==> config.mk <==
export PLATFORM = ihp-sg13g2
export DESIGN_NAME = pipe_stage_reg
export DESIGN_NICKNAME = d
export VERILOG_FILES = /design/src/rtl/pipe_pkg.sv /design/src/rtl/pipe_entry.sv /design/src/rtl/pipe_stage_reg.sv
export SDC_FILE = /design/constraint.sdc
export NUM_CORES = 1
export LEC_CHECK = 0
export ABC_AREA = 0
export BUFFER_PORTS_ARGS = -buffer_cell sg13g2_buf_2
export CAP_MARGIN = 20
export CORE_MARGIN = 24
export CORE_UTILIZATION = 55
export DETAILED_ROUTE_END_ITERATION = 16
export PLACE_DENSITY = 0.82
export SLEW_MARGIN = 0
export SYNTH_ARGS = -nofsm -noshare
export SYNTH_HDL_FRONTEND = slang
export SYNTH_HIERARCHICAL = 1
export SYNTH_SLANG_ARGS = --single-unit
==> constraint.sdc <==
create_clock -name clk -period 1.7 [get_ports clk]
set_clock_uncertainty 0.1 [all_clocks]
set_input_delay 0.34 -clock clk [delete_from_list [all_inputs] [get_ports clk]]
set_output_delay 0.34 -clock clk [all_outputs]
set_load 0.02 [all_outputs]
==> src/rtl/pipe_pkg.sv <==
// ---------------------------------------------------------------------------
// pipe_pkg
//   Shared definitions for the elastic inter-stage pipeline register
//   (pipe_stage_reg) and its storage element (pipe_entry).
//   - occ_e          : stage occupancy encoding (also used as FSM state)
//   - CTRL_BUBBLE    : all-zero control word, meaning "no side effect"
//   - *_W_DEF        : default payload widths
//   - EXMEM_*        : bit offsets of the EX/MEM control fields
//   - occ_from_valid : maps the two entry valid bits to an occupancy
// ---------------------------------------------------------------------------
package pipe_pkg;

   localparam int CTRL_W_DEF = 16;
   localparam int DATA_W_DEF = 128;

   typedef enum logic [1:0] {
      OCC_EMPTY = 2'd0,
      OCC_ONE   = 2'd1,
      OCC_FULL  = 2'd2
   } occ_e;

   localparam logic [CTRL_W_DEF-1:0] CTRL_BUBBLE = '0;

   // EX/MEM control word layout (LSB offsets, widths in comments)
   localparam int EXMEM_REGWR    = 0;   // 1 bit
   localparam int EXMEM_MEMRD    = 1;   // 1 bit
   localparam int EXMEM_MEMWR    = 2;   // 1 bit
   localparam int EXMEM_MEMTOREG = 3;   // 2 bits [4:3]
   localparam int EXMEM_PCSRC    = 5;   // 3 bits [7:5]
   localparam int EXMEM_ADDRC    = 8;   // 5 bits [12:8]

   // The skid entry is only ever valid when main is valid, so the skid
   // bit alone identifies the full state.
   function automatic occ_e occ_from_valid(input logic main_v, input logic skid_v);
      if (skid_v)
         return OCC_FULL;
      else if (main_v)
         return OCC_ONE;
      return OCC_EMPTY;
   endfunction

endpackage

==> src/rtl/pipe_entry.sv <==
// ---------------------------------------------------------------------------
// pipe_entry
//   One storage slot of the pipeline register: valid + ctrl + data.
//   Ports:
//     clk      in   rising-edge clock
//     reset    in   asynchronous, active-low; clears valid, ctrl and data
//     load     in   capture ld_ctrl/ld_data and mark valid
//     clr      in   invalidate and zero ctrl (data held); wins over load
//     ld_ctrl  in   control word to capture
//     ld_data  in   data word to capture
//     valid    out  slot holds an entry
//     ctrl     out  held control (zero whenever valid=0)
//     data     out  held data
// ---------------------------------------------------------------------------
module pipe_entry
   import pipe_pkg::*;
#(
   parameter int CTRL_W = CTRL_W_DEF,
   parameter int DATA_W = DATA_W_DEF
) (
   input  logic              clk,
   input  logic              reset,
   input  logic              load,
   input  logic              clr,
   input  logic [CTRL_W-1:0] ld_ctrl,
   input  logic [DATA_W-1:0] ld_data,
   output logic              valid,
   output logic [CTRL_W-1:0] ctrl,
   output logic [DATA_W-1:0] data
);

   logic              valid_d, valid_q;
   logic [CTRL_W-1:0] ctrl_d,  ctrl_q;
   logic [DATA_W-1:0] data_d,  data_q;

   // Data only changes on load, so its enable is a clean clock-gating term.
   always_comb begin
      valid_d = valid_q;
      ctrl_d  = ctrl_q;
      data_d  = data_q;
      if (clr) begin
         valid_d = 1'b0;
         ctrl_d  = '0;
      end else if (load) begin
         valid_d = 1'b1;
         ctrl_d  = ld_ctrl;
         data_d  = ld_data;
      end
   end

   always_ff @(posedge clk or negedge reset) begin
      if (!reset) begin
         valid_q <= 1'b0;
         ctrl_q  <= '0;
         data_q  <= '0;
      end else begin
         valid_q <= valid_d;
         ctrl_q  <= ctrl_d;
         data_q  <= data_d;
      end
   end

   assign valid = valid_q;
   assign ctrl  = ctrl_q;
   assign data  = data_q;

endmodule

==> src/rtl/pipe_stage_reg.sv <==
// ---------------------------------------------------------------------------
// pipe_stage_reg
//   Elastic inter-stage pipeline register (ID/EX, EX/MEM, MEM/WB) with a
//   two-entry skid buffer, stall, flush and zero-control bubbles.
//   All outputs come straight from flops; in_ready is ~skid_valid.
//   Optional: define PIPE_PERF_CNT_EN to add saturating stall/bubble
//   counters (cleared only by reset).
//   Ports:
//     clk        in   rising-edge clock
//     reset      in   asynchronous, active-low
//     flush      in   synchronous kill of all held entries
//     in_valid   in   upstream entry valid
//     in_ready   out  stage can accept (registered)
//     in_ctrl    in   upstream control word
//     in_data    in   upstream data word
//     out_valid  out  head entry valid
//     out_ready  in   downstream accepts head
//     out_ctrl   out  head control (zero when out_valid=0)
//     out_data   out  head data
//     occupancy  out  entries held, 0..2
//     stall_cnt  out  cycles with out_valid & ~out_ready (PIPE_PERF_CNT_EN)
//     bubble_cnt out  cycles with ~out_valid (PIPE_PERF_CNT_EN)
// ---------------------------------------------------------------------------
module pipe_stage_reg
   import pipe_pkg::*;
#(
   parameter int CTRL_W = CTRL_W_DEF,
   parameter int DATA_W = DATA_W_DEF,
   parameter int CNT_W  = 16
) (
   input  logic              clk,
   input  logic              reset,
   input  logic              flush,
   input  logic              in_valid,
   output logic              in_ready,
   input  logic [CTRL_W-1:0] in_ctrl,
   input  logic [DATA_W-1:0] in_data,
   output logic              out_valid,
   input  logic              out_ready,
   output logic [CTRL_W-1:0] out_ctrl,
   output logic [DATA_W-1:0] out_data,
   output logic [1:0]        occupancy
`ifdef PIPE_PERF_CNT_EN
   ,
   output logic [CNT_W-1:0]  stall_cnt,
   output logic [CNT_W-1:0]  bubble_cnt
`endif
);

   if (CNT_W < 1) begin : g_cnt_w_chk
      $error("pipe_stage_reg: CNT_W must be at least 1");
   end

   logic              main_valid, skid_valid;
   logic [CTRL_W-1:0] main_ctrl,  skid_ctrl;
   logic [DATA_W-1:0] main_data,  skid_data;

   logic              acc, drn;
   logic              main_load, main_from_skid, main_clr;
   logic              skid_load, skid_clr;
   logic [CTRL_W-1:0] main_ld_ctrl;
   logic [DATA_W-1:0] main_ld_data;
   occ_e              state;

   // The state register is the pair of entry valid bits.
   assign state = occ_from_valid(main_valid, skid_valid);

   assign acc = in_valid & ~skid_valid;
   assign drn = main_valid & out_ready;

   always_comb begin
      main_load      = 1'b0;
      main_from_skid = 1'b0;
      main_clr       = 1'b0;
      skid_load      = 1'b0;
      skid_clr       = 1'b0;
      if (flush) begin
         // Flush beats any simultaneous accept or drain.
         main_clr = 1'b1;
         skid_clr = 1'b1;
      end else begin
         unique case (state)
            OCC_EMPTY: begin
               main_load = acc;
            end
            OCC_ONE: begin
               if (acc && drn)
                  main_load = 1'b1;
               else if (acc)
                  skid_load = 1'b1;
               else if (drn)
                  main_clr = 1'b1;
            end
            OCC_FULL: begin
               // in_ready is low here, so only a drain can happen.
               if (drn) begin
                  main_load      = 1'b1;
                  main_from_skid = 1'b1;
                  skid_clr       = 1'b1;
               end
            end
            default: begin
            end
         endcase
      end
   end

   assign main_ld_ctrl = main_from_skid ? skid_ctrl : in_ctrl;
   assign main_ld_data = main_from_skid ? skid_data : in_data;

   pipe_entry #(.CTRL_W(CTRL_W), .DATA_W(DATA_W)) u_main (
      .clk     (clk),
      .reset   (reset),
      .load    (main_load),
      .clr     (main_clr),
      .ld_ctrl (main_ld_ctrl),
      .ld_data (main_ld_data),
      .valid   (main_valid),
      .ctrl    (main_ctrl),
      .data    (main_data)
   );

   pipe_entry #(.CTRL_W(CTRL_W), .DATA_W(DATA_W)) u_skid (
      .clk     (clk),
      .reset   (reset),
      .load    (skid_load),
      .clr     (skid_clr),
      .ld_ctrl (in_ctrl),
      .ld_data (in_data),
      .valid   (skid_valid),
      .ctrl    (skid_ctrl),
      .data    (skid_data)
   );

   assign in_ready  = ~skid_valid;
   assign out_valid = main_valid;
   assign out_ctrl  = main_ctrl;
   assign out_data  = main_data;
   assign occupancy = state;

`ifdef PIPE_PERF_CNT_EN
   logic [CNT_W-1:0] stall_cnt_d,  stall_cnt_q;
   logic [CNT_W-1:0] bubble_cnt_d, bubble_cnt_q;

   // Both counters saturate at all-ones; flush does not touch them.
   always_comb begin
      stall_cnt_d  = stall_cnt_q;
      bubble_cnt_d = bubble_cnt_q;
      if (main_valid && !out_ready && !(&stall_cnt_q))
         stall_cnt_d = stall_cnt_q + CNT_W'(1);
      if (!main_valid && !(&bubble_cnt_q))
         bubble_cnt_d = bubble_cnt_q + CNT_W'(1);
   end

   always_ff @(posedge clk or negedge reset) begin
      if (!reset) begin
         stall_cnt_q  <= '0;
         bubble_cnt_q <= '0;
      end else begin
         stall_cnt_q  <= stall_cnt_d;
         bubble_cnt_q <= bubble_cnt_d;
      end
   end

   assign stall_cnt  = stall_cnt_q;
   assign bubble_cnt = bubble_cnt_q;
`endif

endmodule

==> run summary <==
Status - finished clean
GRT overflow - 0
I/O Pins - 297
Relative slew slack - 0.894
Area growth from synthesis to layout - 21.3%
Clock period minus worst slack - 1.58 ns
Pin count of the biggest net entering global routing - 9
Max Freq - 634 MHz
Hold Crit Class - primary input to register
Pwr dens - 683 mW/mm^2
Slew @ Worst Pin - 0.267 ns
First DRT Iteration DRCs - 329
Worst Setup End Kind - register
Post-route DRC - 0
Xor/xnor share of the synthesized area - 0
Total number of yosys warnings - 5
Largest family of logic cells by synthesized area - multiplexers
CP peak stage delay - 0.24 ns
Post-Syn Instances - 862
Sequential share of the synthesized area - 0.597
Unique cell type count in the Yosys netlist - 19
Max-fanout violation count - 0
Simple-Gate Fraction of Synth Area - 0.0281
Initial Utilization - 0.560
Post-synthesis mux area share - 0.306
Worst Path Arrival - 1.65 ns
Reg2reg setup slack - 0.12 ns
Via/cell ratio - 6.15
Worst hold start - in_ctrl[5]
Compound-gate portion of the synthesized area - 0.0131
Critical Path RT - 1.78 ns
DRT Pass-1 Iters - 4
Global-route wire length before repair - 67800 um
Area after DPL - 0.0268 mm^2
Crit-path cells - nor2b_1, and3_1, nor2b_2, buf_8, buf_1, mux2_1
Reg2reg end - u_skid/data[12]
Syn_area_per_cell - 27.6 um^2
Leakage - 1.11 uW
Via count of the first global-routing pass - 8980
ANT cells - 0
CTS tree - done
Worst-path maximum fanout - 8
Startpoint types - register
Core Area - 0.0424 mm^2
Worst skew pair latency - 0.30 ns
CTS H-tree depth - 3
R2r worst-path depth - 6
Die width - 256 um
Worst path slowest cell - buf_1
N_taps - 0
Final nets - 1453
Post-CTS Setup Bufs - 0
Final worst-path cycle share - 0.927
Number of port buffers - 296
Setup tns final - 0 ns
Initial antenna violation count - 0
Design Area, Final - 0.0288 mm^2
Die area - 0.0655 mm^2
Global Route Usage Sum - 0.0904
RSZ-0062 raised after global routing - false
# clock sinks - 290
CTS buffer count - 46
GPL Wtd Cong - 0.577
Via Count - 8029
WS Path Type - register to register
DP HPWL - 36600 um
Clock root buffer - buf_8
Share of layout cells above drive strength 1 - 0.332
Core Util, Final - 0.680
Mapped Nets - 1011
Mapped Area - 0.0238 mm^2
Maximum vdd drop - 9.37 mV
CTS resizes - 0
Hold Buf Count CTS - 0
DR WL/cell - 35.1 um
Antenna Nets Post-Route - 0
Final setup viols - 0
Clock Path Buffers - 3
Hold-critical path endpoint - u_skid/ctrl[5]
Final hold vios - 0
WHS Path Cells - 3
Routed wire length - 45800 um
FF+latch count, synth - 290
Max_cap viols - 0
Slew Limit Fails - 0
FF-to-FF Start - u_main/valid
Site Rows - 54
Die Span Y - 256 um
Commonest non-fill, non-tap cells in the layout - mux2_1 (396), buf_2 (347), dfrbpq_1 (290), buf_1 (74), buf_16 (41)
Worst-path clk slew - 0.03 ns
Most common cell after layout, fill and taps aside - mux2_1
-- per-layer routing --
metal | vias up | GRT usage | part of all wire | wire (um)
Metal5 | - | 0 | 0 | 0
Metal4 | 0 | 0 | 0.0065 | 296
Metal3 | 46 | 0.156 | 0.48 | 21800
Metal2 | 3795 | 0.211 | 0.52 | 23700
Metal1 | 4188 | - | - | -
-- Yosys cell counts, drive strengths merged --
cell    count  area share
mux2      400        0.31
dfrbpq    290        0.60
buf        57       0.056
a21oi      33       0.013
nand2b     33       0.013
nand2      32      0.0098
nor2        8      0.0026
nor2b       4      0.0018
a21o        1     0.00053
and3        1     0.00053
inv         1     0.00023
nand3       1     0.00038
nor3        1     0.00038
-- stage by stage --
step           worst slack (ns)  hold WS (ns)  cells  power [uW]
3_5_place_dp             0.0760         0.195   1256       14000
4_1_cts                   0.140         0.101   1306       19800
6_report                  0.124         0.126   1306       19700
3_3_place_gp             0.0877         0.190   1254       13900
2_1_floorplan             0.202         0.180    862       12700
5_1_grt                  0.0353        0.0946   1306       20300
-- logic make-up (layout without fill, tap and decap cells) --
kind of cell	after synthesis	in the layout
DFF	290	290
AOI/OAI and AO/OA	34	34
muxes	400	400
and+or+nand+nor	80	80
buffers and inverters	58	502
-- where the power goes --
part | total [uW] | switching (uW) | internal, uW
combinational | 2400 | 1140 | 1270
sequential | 11500 | 484 | 11000
clock | 5820 | 1940 | 3880
-- worst max-delay path by stage --
stage	from	end	slack, ns	depth (start not counted)
6_report	u_main/valid	u_skid/data[12]	0.12	6
5_1_grt	u_main/valid	u_skid/data[12]	0.04	6
4_1_cts	u_main/valid	u_skid/data[12]	0.14	6
3_5_place_dp	out_ready	u_main/data[77]	0.08	8
3_3_place_gp	flush	u_skid/data[16]	0.09	7
2_1_floorplan	u_main/valid	u_skid/data[100]	0.20	7
-- state kept, by name, summed over array words and instances (netlist names) --
signal / flops
u_main/data: 128
u_skid/data: 128
u_main/ctrl: 16
u_skid/ctrl: 16
u_main/valid: 1
u_skid/valid: 1
-- worst max-delay path: cells and delay by family, from the launching register on --
| kind | cells | cell delay [ns] |
|---|---|---|
| and+or+nand+nor | 3 | 0.53 |
| buffers and inverters | 2 | 0.36 |
| DFF | 1 | 0.23 |
| muxes | 1 | 0.23 |
-- cell type report --
| class | count | area, um^2 |
|---|---|---|
| timing repair buffer | 451 | 4300 |
| multi-input combinational | 514 | 8240 |
| clock buffer | 50 | 2070 |
| fill | 1756 | 13600 |
| inverter | 1 | 5.44 |
| sequential | 290 | 14200 |
Note: power is estimated with default switching activity, not from simulation.
